[src/rtl/pc_sequencer.sv]
// Instruction sequencer for the PC / program-memory fetch path.
// Steps each instruction through FETCH -> EXEC -> NEXT (with S_MEM for stores to data memory),
// drives the PC count enable, and supports run, single-step and halt modes.
//
// state   | meaning
// --------+---------------------------------------------------------------
// S_IDLE  | waiting for i_start (run) or i_step (single-step)
// S_FETCH | instruction register load, opcode latched
// S_EXEC  | one-cycle execute strobe for the decoded opcode
// S_MEM   | data-memory write request held, waiting on i_dm_ack
// S_NEXT  | PC count enable, retired-instruction count update
// S_HALT  | stopped; i_start clears PC, error and count and returns to idle
module pc_sequencer #(
  parameter logic [4:0] END_ADDR    = 5'd7,
  parameter int         TIMEOUT_CYC = 8,
  parameter int         CNT_W       = 8
) (
  input  logic             i_clk,
  input  logic             i_rst_n,
  input  logic             i_start,
  input  logic             i_step_mode,
  input  logic             i_step,
  input  logic             i_halt_req,
  input  logic [4:0]       i_pc_addr,
  input  logic [3:0]       i_opcode,
  input  logic             i_dm_ack,
  output logic             o_pc_ce,
  output logic             o_pc_clr,
  output logic             o_ir_load,
  output logic             o_acc_ld,
  output logic             o_alu_en,
  output logic             o_rf_we,
  output logic             o_dm_req,
  output logic             o_busy,
  output logic             o_halted,
  output logic             o_err,
  output logic [CNT_W-1:0] o_instr_cnt
);

  // Opcode encoding shared with pc_progmem.
  localparam logic [3:0] OP_NOP     = 4'h0;
  localparam logic [3:0] OP_LD      = 4'h1;
  localparam logic [3:0] OP_ST      = 4'h2;
  localparam logic [3:0] OP_ADD     = 4'h3;
  localparam logic [3:0] OP_XOR_BIT = 4'h4;
  localparam logic [3:0] OP_STM     = 4'h5;

  // Ack timeout is a down-counter loaded on entry to S_MEM; terminal count 0 means
  // TIMEOUT_CYC cycles have been spent waiting.
  localparam int                WAIT_W    = $clog2(TIMEOUT_CYC + 1);
  localparam logic [WAIT_W-1:0] WAIT_LOAD = WAIT_W'(TIMEOUT_CYC - 1);

  typedef enum logic [2:0] {
    S_IDLE,
    S_FETCH,
    S_EXEC,
    S_MEM,
    S_NEXT,
    S_HALT
  } state_t;

  state_t            state;
  logic [3:0]        op_q;
  logic [WAIT_W-1:0] wait_cnt;
  logic              halt_pend;

  // Sequencer FSM; every output is a register set on the edge entering the state it belongs to.
  always_ff @(posedge i_clk or negedge i_rst_n) begin
    if (!i_rst_n) begin
      state       <= S_IDLE;
      op_q        <= OP_NOP;
      wait_cnt    <= '0;
      halt_pend   <= 1'b0;
      o_pc_ce     <= 1'b0;
      o_pc_clr    <= 1'b0;
      o_ir_load   <= 1'b0;
      o_acc_ld    <= 1'b0;
      o_alu_en    <= 1'b0;
      o_rf_we     <= 1'b0;
      o_dm_req    <= 1'b0;
      o_busy      <= 1'b0;
      o_halted    <= 1'b0;
      o_err       <= 1'b0;
      o_instr_cnt <= '0;
    end else begin
      o_pc_ce   <= 1'b0;
      o_pc_clr  <= 1'b0;
      o_ir_load <= 1'b0;
      o_acc_ld  <= 1'b0;
      o_alu_en  <= 1'b0;
      o_rf_we   <= 1'b0;

      // A halt request is remembered until the instruction in flight retires.
      if (i_halt_req && state != S_HALT) halt_pend <= 1'b1;

      case (state)
        S_IDLE: begin
          if (i_halt_req || halt_pend) begin
            state     <= S_HALT;
            halt_pend <= 1'b0;
            o_halted  <= 1'b1;
          end else if (i_step_mode ? i_step : i_start) begin
            state     <= S_FETCH;
            o_ir_load <= 1'b1;
            o_busy    <= 1'b1;
          end
        end

        // Strobes are decoded from the opcode being latched so they appear during S_EXEC.
        S_FETCH: begin
          op_q     <= i_opcode;
          o_acc_ld <= (i_opcode == OP_LD);
          o_alu_en <= (i_opcode == OP_ADD) || (i_opcode == OP_XOR_BIT);
          o_rf_we  <= (i_opcode == OP_ST);
          state    <= S_EXEC;
        end

        S_EXEC: begin
          if (op_q == OP_STM) begin
            state    <= S_MEM;
            o_dm_req <= 1'b1;
            wait_cnt <= WAIT_LOAD;
          end else begin
            state   <= S_NEXT;
            o_pc_ce <= 1'b1;
            if (o_instr_cnt != '1) o_instr_cnt <= o_instr_cnt + 1'b1;
          end
        end

        // Ack is checked before the terminal count so an ack on the last cycle still completes.
        S_MEM: begin
          if (i_dm_ack) begin
            o_dm_req <= 1'b0;
            state    <= S_NEXT;
            o_pc_ce  <= 1'b1;
            if (o_instr_cnt != '1) o_instr_cnt <= o_instr_cnt + 1'b1;
          end else if (wait_cnt == '0) begin
            o_dm_req  <= 1'b0;
            o_err     <= 1'b1;
            o_busy    <= 1'b0;
            o_halted  <= 1'b1;
            halt_pend <= 1'b0;
            state     <= S_HALT;
          end else begin
            wait_cnt <= wait_cnt - 1'b1;
          end
        end

        S_NEXT: begin
          if (i_pc_addr == END_ADDR || halt_pend || i_halt_req) begin
            state     <= S_HALT;
            halt_pend <= 1'b0;
            o_busy    <= 1'b0;
            o_halted  <= 1'b1;
          end else if (i_step_mode) begin
            state  <= S_IDLE;
            o_busy <= 1'b0;
          end else begin
            state     <= S_FETCH;
            o_ir_load <= 1'b1;
          end
        end

        S_HALT: begin
          if (i_start) begin
            state       <= S_IDLE;
            o_halted    <= 1'b0;
            o_pc_clr    <= 1'b1;
            o_err       <= 1'b0;
            o_instr_cnt <= '0;
          end
        end

        default: begin
          state    <= S_IDLE;
          o_busy   <= 1'b0;
          o_halted <= 1'b0;
          o_dm_req <= 1'b0;
        end
      endcase
    end
  end

endmodule

[config.mk]
export PLATFORM = asap7
export DESIGN_NAME = pc_sequencer
export DESIGN_NICKNAME = d
export VERILOG_FILES = /design/src/rtl/pc_sequencer.sv
export SDC_FILE = /design/constraint.sdc
export NUM_CORES = 1
export LEC_CHECK = 0
export ABC_AREA = 1
export BUFFER_PORTS_ARGS = -buffer_cell BUFx2_ASAP7_75t_R
export CAP_MARGIN = 20
export CORE_ASPECT_RATIO = 0.9
export CORE_MARGIN = 2
export CORE_UTILIZATION = 40
export CORNER = BC
export CTS_CLUSTER_DIAMETER = 15
export DETAILED_ROUTE_END_ITERATION = 6
export PLACE_DENSITY = 0.64
export SLEW_MARGIN = 10
export SYNTH_ARGS = -nofsm -noshare
export SYNTH_HDL_FRONTEND = slang
export SYNTH_SLANG_ARGS = --single-unit
[constraint.sdc]
# times in ps, capacitances in fF
create_clock -name i_clk -period 390 [get_ports i_clk]
set_input_delay 39 -clock i_clk [delete_from_list [all_inputs] [get_ports i_clk]]
set_output_delay 39 -clock i_clk [all_outputs]
set_load 5 [all_outputs]
[asap7_excerpts/config.mk]
# From asap7/config.mk (excerpt)
# A value set with ?= is a default, which the design's own settings replace.
export DONT_USE_CELLS          = *x1p*_ASAP7* *xp*_ASAP7*
export DONT_USE_CELLS          += SDF* ICG*
export IO_PLACER_H             ?= M4
export IO_PLACER_V             ?= M5
export MIN_ROUTING_LAYER       ?= M2
export MIN_CLK_ROUTING_LAYER   ?= M4
export MAX_ROUTING_LAYER       ?= M7
[asap7_excerpts/tech.lef]
# From asap7/lef/asap7_tech_1x_201209.lef (excerpt)
LAYER M2
  TYPE ROUTING ;
  DIRECTION HORIZONTAL ;
  WIDTH 0.018 ;
  PITCH 0.045 0.036 ;
END M2
LAYER M3
  TYPE ROUTING ;
  DIRECTION VERTICAL ;
  PITCH 0.036 ;
  WIDTH 0.018 ;
END M3
LAYER M4
  TYPE ROUTING ;
  DIRECTION HORIZONTAL ;
  PITCH 0.048 ;
  WIDTH 0.024 ;
END M4
LAYER M5
  TYPE ROUTING ;
  DIRECTION VERTICAL ;
  PITCH 0.048 ;
  WIDTH 0.024 ;
END M5
LAYER M6
  TYPE ROUTING ;
  DIRECTION HORIZONTAL ;
  PITCH 0.064 ;
  WIDTH 0.032 ;
END M6
LAYER M7
  TYPE ROUTING ;
  DIRECTION VERTICAL ;
  PITCH 0.064 ;
  WIDTH 0.032 ;
  TYPE ROUTING ;
  DIRECTION VERTICAL ;
END M7
# From asap7/lef/asap7sc7p5t_28_R_1x_220121a.lef (excerpt)
SITE asap7sc7p5t
  CLASS CORE ;
  SIZE 0.054 BY 0.270 ;
END asap7sc7p5t
[asap7_excerpts/setRC.tcl]
# From asap7/setRC.tcl (excerpt)
# kohm/um and fF/um, for estimates until the routed wires are extracted.
set_layer_rc -layer M2 -resistance 4.62311E-02 -capacitance 1.84542E-01
set_layer_rc -layer M3 -resistance 3.63251E-02 -capacitance 1.53955E-01
set_layer_rc -layer M4 -resistance 2.03083E-02 -capacitance 1.89434E-01
set_layer_rc -layer M5 -resistance 1.93005E-02 -capacitance 1.71593E-01
set_layer_rc -layer M6 -resistance 1.18619E-02 -capacitance 1.76146E-01
set_layer_rc -layer M7 -resistance 1.25311E-02 -capacitance 1.47030E-01
set_wire_rc -signal -resistance 3.23151E-02 -capacitance 1.73323E-01
set_wire_rc -clock -resistance 5.13971E-02 -capacitance 1.44549E-01
[asap7_excerpts/cells.lib]
/* An excerpt, not the whole library; the values are those that the flow read. Cells: for some kinds
   of gate, the type with the most instances after synthesis. It also covers part of the worst setup
   path after synthesis. Delay tables are given for some arcs of that path, cut to the rows and
   columns near its slews and loads. All files have the units and conditions of the first. Other
   cells, attributes and tables are omitted. */
/* asap7/lib/NLDM/asap7sc7p5t_INVBUF_RVT_FF_nldm_220122.lib.gz */
library (asap7sc7p5t_INVBUF_RVT_FF_nldm_211120) {
  delay_model : table_lookup;
  capacitive_load_unit (1,ff);
  leakage_power_unit : "1pW";
  time_unit : "1ps";
  voltage_unit : "1V";
  nom_temperature : 0;
  nom_voltage : 0.77;
  operating_conditions (PVT_0P77V_0C) {
    process : 1;
    temperature : 0;
    voltage : 0.77;
  }
  lu_table_template (delay_template_7x7_x1) {
    variable_1 : input_net_transition;
    variable_2 : total_output_net_capacitance;
  }
  cell (INVx1_ASAP7_75t_R) {
    area : 0.04374;
    leakage_power () {
      value : 32.6162;
    }
    pin (Y) {
      direction : output;
      function : "!A";
    }
    pin (A) {
      direction : input;
      capacitance : 0.683716;
      rise_capacitance : 0.683678;
      fall_capacitance : 0.683716;
    }
  }
  cell (INVx6_ASAP7_75t_R) {
    area : 0.11664;
    pin (Y) {
      direction : output;
      function : "!A";
      timing () {
        related_pin : "A";
        timing_sense : negative_unate;
        timing_type : combinational;
        cell_rise (delay_template_7x7_x1) {
          index_1 ("20, 40, 80, 160");
          index_2 ("5.76, 11.52, 23.04");
          values ( \
            "9.58456, 13.2167, 18.8423", \
            "12.6889, 17.5425, 24.853", \
            "16.9964, 23.512, 33.1053", \
            "23.2498, 31.8147, 45.0413" \
          );
        }
      }
    }
    pin (A) {
      direction : input;
      capacitance : 3.86653;
      rise_capacitance : 3.86653;
      fall_capacitance : 3.86425;
    }
  }
}
/* asap7/lib/NLDM/asap7sc7p5t_OA_RVT_FF_nldm_211120.lib.gz */
library (asap7sc7p5t_OA_RVT_FF_nldm_211120) {
  lu_table_template (delay_template_7x7_x1) {
    variable_1 : input_net_transition;
    variable_2 : total_output_net_capacitance;
  }
  cell (OAI21x1_ASAP7_75t_R) {
    area : 0.11664;
    pin (Y) {
      direction : output;
      function : "(!A1 * !A2) + (!B)";
      timing () {
        related_pin : "A2";
        timing_sense : negative_unate;
        timing_type : combinational;
        cell_fall (delay_template_7x7_x1) {
          index_1 ("5, 10, 20, 40");
          index_2 ("0.72, 1.44, 2.88");
          values ( \
            "6.1407, 7.62529, 10.5357", \
            "7.03989, 8.62288, 11.5487", \
            "8.36556, 10.1542, 13.3661", \
            "10.1684, 12.3779, 16.1787" \
          );
        }
      }
    }
    pin (A1) {
      direction : input;
      capacitance : 1.23921;
      rise_capacitance : 1.23921;
      fall_capacitance : 1.22492;
    }
    pin (A2) {
      direction : input;
      capacitance : 1.07892;
      rise_capacitance : 1.07761;
      fall_capacitance : 1.07892;
    }
    pin (B) {
      direction : input;
      capacitance : 1.37889;
      rise_capacitance : 1.37827;
      fall_capacitance : 1.37889;
    }
  }
}
/* asap7/lib/NLDM/asap7sc7p5t_SIMPLE_RVT_FF_nldm_211120.lib.gz */
library (asap7sc7p5t_SIMPLE_RVT_FF_nldm_250407) {
  lu_table_template (delay_template_7x7) {
    variable_1 : input_net_transition;
    variable_2 : total_output_net_capacitance;
  }
  cell (NAND2x1_ASAP7_75t_R) {
    area : 0.08748;
    cell_leakage_power : 73.0228;
    leakage_power () {
      value : 73.0228;
    }
    pin (Y) {
      direction : output;
      function : "(!A) + (!B)";
      timing () {
        related_pin : "A";
        timing_sense : negative_unate;
        timing_type : combinational;
        cell_rise (delay_template_7x7) {
          index_1 ("5, 10, 20, 40");
          index_2 ("1.44, 2.88, 5.76");
          values ( \
            "9.7572, 13.6493, 21.2951", \
            "11.4082, 15.3268, 23.0008", \
            "14.6909, 18.764, 26.4519", \
            "19.5726, 24.8797, 33.49" \
          );
        }
      }
    }
    pin (A) {
      direction : input;
      capacitance : 1.07898;
      rise_capacitance : 1.07898;
      fall_capacitance : 1.04531;
    }
    pin (B) {
      direction : input;
      capacitance : 1.08055;
      rise_capacitance : 1.07894;
      fall_capacitance : 1.08055;
    }
  }
  cell (NOR2x1_ASAP7_75t_R) {
    area : 0.08748;
    cell_leakage_power : 45.8729;
    leakage_power () {
      value : 45.8729;
    }
    pin (Y) {
      direction : output;
      function : "(!A * !B)";
    }
    pin (A) {
      direction : input;
      capacitance : 1.08944;
      rise_capacitance : 1.05275;
      fall_capacitance : 1.08944;
    }
    pin (B) {
      direction : input;
      capacitance : 1.10419;
      rise_capacitance : 1.10419;
      fall_capacitance : 1.10223;
    }
  }
}
/* asap7/lib/NLDM/asap7sc7p5t_SEQ_RVT_FF_nldm_220123.lib */
library (asap7sc7p5t_SEQ_RVT_FF_nldm_220123) {
  lu_table_template (delay_template_7x7) {
    variable_1 : input_net_transition;
    variable_2 : total_output_net_capacitance;
  }
  cell (DFFASRHQNx1_ASAP7_75t_R) {
    area : 0.37908;
    leakage_power () {
      value : 190.671;
    }
    pin (QN) {
      direction : output;
      function : "IQN";
      timing () {
        related_pin : "CLK";
        timing_sense : non_unate;
        timing_type : rising_edge;
        cell_fall (delay_template_7x7) {
          index_1 ("5, 10, 20");
          index_2 ("1.44, 2.88, 5.76");
          values ( \
            "40.4407, 46.7566, 56.3899", \
            "41.9779, 48.2945, 57.9249", \
            "44.7739, 51.0991, 60.73" \
          );
        }
      }
    }
    pin (CLK) {
      direction : input;
      capacitance : 0.503152;
      rise_capacitance : 0.503152;
      fall_capacitance : 0.502958;
    }
    pin (D) {
      direction : input;
      capacitance : 0.623429;
      rise_capacitance : 0.623429;
      fall_capacitance : 0.620511;
    }
    pin (RESETN) {
      direction : input;
      capacitance : 0.802909;
      rise_capacitance : 0.802909;
      fall_capacitance : 0.800303;
    }
    pin (SETN) {
      direction : input;
      capacitance : 1.16446;
      rise_capacitance : 1.16211;
      fall_capacitance : 1.16446;
    }
    ff (IQN,IQNN) {
      clear : "!SETN";
      clocked_on : "CLK";
      next_state : "!D";
      preset : "!RESETN";
    }
  }
}
Cells and area after synthesis, for the excerpt's cell types --
Cells by type:
- NAND2x1 | count 44, total area 3.849 um2
- INVx1 | count 40, total area 1.750 um2
- DFFASRHQNx1 | count 30, total area 11.372 um2
- NOR2x1 | count 25, total area 2.187 um2
- OAI21x1 | count 19, total area 2.216 um2
- INVx6 | count 1, total area 0.117 um2
- other types (23) | count 81, total area 9.856 um2
- all cells | count 240, total area 31.347 um2

Cell delays on the worst setup path before layout --
OpenSTA, ideal clock, no wires.
Launch: path type register -> register, launch clock arrival 0.0 ps
Arc by arc:
- DFFASRHQNx1 | timing arc CLK->QN, edge in and out rise->fall, input transition 0.0 ps, output load 5.48 fF, arc delay 53.9 ps, output arrival 53.9 ps
- INVx4 | timing arc A->Y, edge in and out fall->rise, input transition 39.1 ps, output load 7.76 fF, arc delay 17.0 ps, output arrival 70.9 ps
- NAND2x2 | timing arc B->Y, edge in and out rise->fall, input transition 21.0 ps, output load 4.97 fF, arc delay 13.1 ps, output arrival 84.0 ps
- NOR2x2 | timing arc B->Y, edge in and out fall->rise, input transition 17.3 ps, output load 6.85 fF, arc delay 17.1 ps, output arrival 101.1 ps
- NAND2x1 | timing arc B->Y, edge in and out rise->fall, input transition 25.0 ps, output load 2.69 fF, arc delay 14.2 ps, output arrival 115.3 ps
- NAND2x1 | timing arc A->Y, edge in and out fall->rise, input transition 18.7 ps, output load 2.23 fF, arc delay 16.5 ps, output arrival 131.8 ps
- NOR2x2 | timing arc B->Y, edge in and out rise->fall, input transition 20.4 ps, output load 14.39 fF, arc delay 26.2 ps, output arrival 158.0 ps
- INVx6 | timing arc A->Y, edge in and out fall->rise, input transition 40.6 ps, output load 7.54 fF, arc delay 14.3 ps, output arrival 172.2 ps
- OAI21x1 | timing arc A2->Y, edge in and out rise->fall, input transition 17.3 ps, output load 2.22 fF, arc delay 11.4 ps, output arrival 183.7 ps
- NAND2x2 | timing arc B->Y, edge in and out fall->rise, input transition 21.8 ps, output load 0.62 fF, arc delay 8.8 ps, output arrival 192.5 ps
At the end point: arrival 192.5 ps, required time 374.9 ps, path slack 182.4 ps

==> summary.txt <==
Timing
  • Clock Skews: 3.46 ps
  • Fin Setup TNS: 0 ps
  • Final hold violations: 0
  • Final setup fails: 0
  • Achievable Freq: roughly 4200 MHz
  • Slew @ Worst Pin: about 100 ps
  • RSZ-0062 raised after global routing: false
  • Final Cycle Share: between 60% and 70%
  • Slew margin rel.: between 60% and 70%
  • Tmin final: between 200 and 250 ps
  • Slew Viols, Final: 0

Run
  • Max-cap check violation count: 0

Yosys
  • Post-synthesis compound-gate area fraction: between 10 and 15%
  • Synth Instances: 240
  • Yosys warns: 1
  • Top post-synthesis cells by area: DFFASRHQNx1 (36%), NAND2x1 (12%), OAI21x1 (7.1%)
  • Yosys reg bits: 30
  • Mapped cell area: about 31 sq um
  • Sequential share of the synthesized area: 36.3%
  • Largest family of logic cells by synthesized area: simple AND/OR/NAND/NOR gates
  • Xor and xnor area share after synthesis: 0.512%
  • Synth area leader: DFFASRHQNx1
  • Share of the synthesized area in the top cell type: a little over a third
  • Mean Syn Cell Area: 0.131 sq um
  • Adder-cell area share of the yosys netlist: 0%
  • Post-synth cell types: 29
  • Post-synthesis simple-gate area fraction: 39.7%

Floorplanning
  • Die area: roughly 170 sq um
  • Initial Utilization: a little over two fifths
  • Die Span X: 13.3 microns
  • # rows: 30
  • Die H: around 12 microns
  • Core Footprint: 74.8 sq um
  • IO Count: 34

GRT
  • Wire length of the first global-routing pass: 930 microns
  • Vias in the first global route: 1973
  • Total GRT Usage: 4.22%
  • Grt ovf: 0
  • Pin count of the biggest net entering global routing: 31

Critical path
  • Worst Setup Path Type: reg2reg
  • Reg2reg start: state[0]
  • Critical Path Sink Type: register
  • CP Max Fanout: 9
  • Critical path launch point type: register
  • CP Data Required Time: between 400 and 500 ps
  • Worst setup startpoint: state[0]
  • Crit path arrival time: ~260 ps

Power and ir drop
  • Maximum vdd drop: about 0.0042 V
  • Switching Fraction: roughly half
  • Final Power: 0.686 mW
  • Clock network power share: 13.0%
  • Pleak: ~18 nW
  • Sw Pwr: around 0.34 mW
  • Comb pwr share: between 50% and 60%
  • Power Density: roughly 18000 nW/um^2
  • Internal: 0.350 mW
  • Sequential power share: a little under a third

Final layout
  • Sequential cell area: ~11 sq um
  • Fraction of layout cells with a size suffix above 1: 24.4%
  • Syn-to-layout area delta: 18.6%
  • Nets: between 300 and 400
  • # diodes: 0
  • Fillers: 420
  • Multi-input logic area: 17.1 sq um

Placed design
  • Dpl hpwl: roughly 440 microns
  • IO Port Bufs: 33
  • Placer Congestion: 0.553

Routing
  • DRC: 0
  • Wl on M2: 227 microns
  • DR vias: a little over 2000
  • WL/cell: 1.48 microns
  • DR WL M3: between 200 and 300 microns
  • Vias per cell: between 5 and 6
  • DRT Wirelength: 542 microns
  • Post-route ant nets: 0
  • DR iter-0 viols: 38
  • Routed wl M4: around 40 microns
  • 1st-pass router iterations: 4

Clock network
  • CTS tree: done
  • Max clock buf depth: 2
  • Num CTS Buffers: 5
  • H-tree depth: 2
  • Clock-pin slew on the worst setup and hold paths: 21 ps
  • Post-CTS Resized: 0
  • Setup bufs post-CTS: 0
  • Later-pin clock latency in the skew report: 37 ps
  • Post-CTS Hold Fix Bufs: 0
  • Clock Tree Root: BUFx2
  • Clk sink count: 30

Status
  • Outcome: finished clean

Min path
  • Worst Hold Class: in2async
## cell usage in the layout (no fill, tap or decap), types with 7 or more instances in the layout
cell type,Yosys,layout
AOI21x1,7,7
INVx2,7,7
NAND3x1,12,12
TIEHIx1,1,30
DFFASRHQNx1,30,30
OAI21x1,19,19
NOR2x1,25,25
NAND2x2,9,9
BUFx2,1,39
AO21x1,11,11
NAND2x1,44,44
INVx1,40,40
## synthesized netlist by cell type (all sizes together)
master and n:
AOI21 7, OAI21 19, OA21 2, AO21 11, NAND3 13, NOR3 4
NAND2 53, AND4 2, TIEHI 1, OA211 1, NOR2 30, DFFASRHQN 30
INV 49, AND2 5, AND5 1, AOI221 1, XOR2 1, AND3 6
BUF 3, OR3 1
## cell type report
type / instances / share of cell area [%]
Clock buffer: 8 / 2.28
Inverter: 49 / 6.36
Multi-Input combinational cell: 157 / 46.1
Sequential cell: 30 / 30.6
Tap cell: 60 / 4.71
Tie cell: 30 / 3.53
Timing Repair Buffer: 33 / 6.47
## state kept, by name, indices dropped and copies added, names as in the netlist, 3 cells and up
signal / cells
op_q: 4
state: 3
wait_cnt: 4
o_instr_cnt: 8
## power groups by stage
stage	logic [mW]	clock network (mW)	registers, mW
finish	0.390	0.0895	0.206
global route	0.411	0.0946	0.210
CTS	0.393	0.0918	0.207
global placement	0.391	0	0.209
detailed placement	0.393	0	0.210
floorplan	0.368	0	0.193
## per-layer routing
layer  up-vias  share of wire (%)  track usage [%]
M2        1106                 42             9.81
M7           -                  0                0
M1         841                  -                -
M6           0                  0                0
M4          25                7.6             1.45
M5           0                4.2             1.22
M3          94                 46             8.09
## kinds of logic after synthesis
logic type,after synthesis
AOI/OAI and AO/OA,41
and+or+nand+nor,115
DFF,30
other,1
xor gates and xnor gates,1
buffers and inverters,52
## worst paths after layout
| check | to | slack, ps | depth (start not counted) |
|---|---|---|---|
| hold reg to reg | wait_cnt[3] | 38 | 1 |
| min in group i_clk | o_alu_en | 16 | 2 |
| setup / recovery | o_instr_cnt[6] | 154 | 8 |
| setup reg to reg | o_instr_cnt[6] | 154 | 8 |
| hold / removal | op_q[1] | 15 | 1 |
| max in group asynchronous | halt_pend | 352 | 1 |
## critical path, stage by stage, from the launching register on
cell         delay [ps]
DFFASRHQNx1          78
NOR2x2               23
NAND2x2              23
NOR2x2               20
NOR2x2               11
NOR2x2               26
INVx6                16
OAI21x1              12
NAND2x2               9
## stage by stage
stage / setup WS, ps / instances / util (%) / hold WS (ps) / instance area [sq um]
final: 154 / 367 / 49.7 / 15.1 / 37.2
after global routing: 146 / 367 / 49.7 / 14.6 / 37.2
after CTS: 155 / 367 / 49.7 / 14.9 / 37.2
after detailed placement: 158 / 359 / 48.6 / 37.6 / 36.3
after global placement: 158 / 359 / 48.6 / 37.7 / 36.3
after floorplan: 182 / 269 / - / 22.1 / 32.6
No activity file was read; power rests on OpenSTA's default activity.
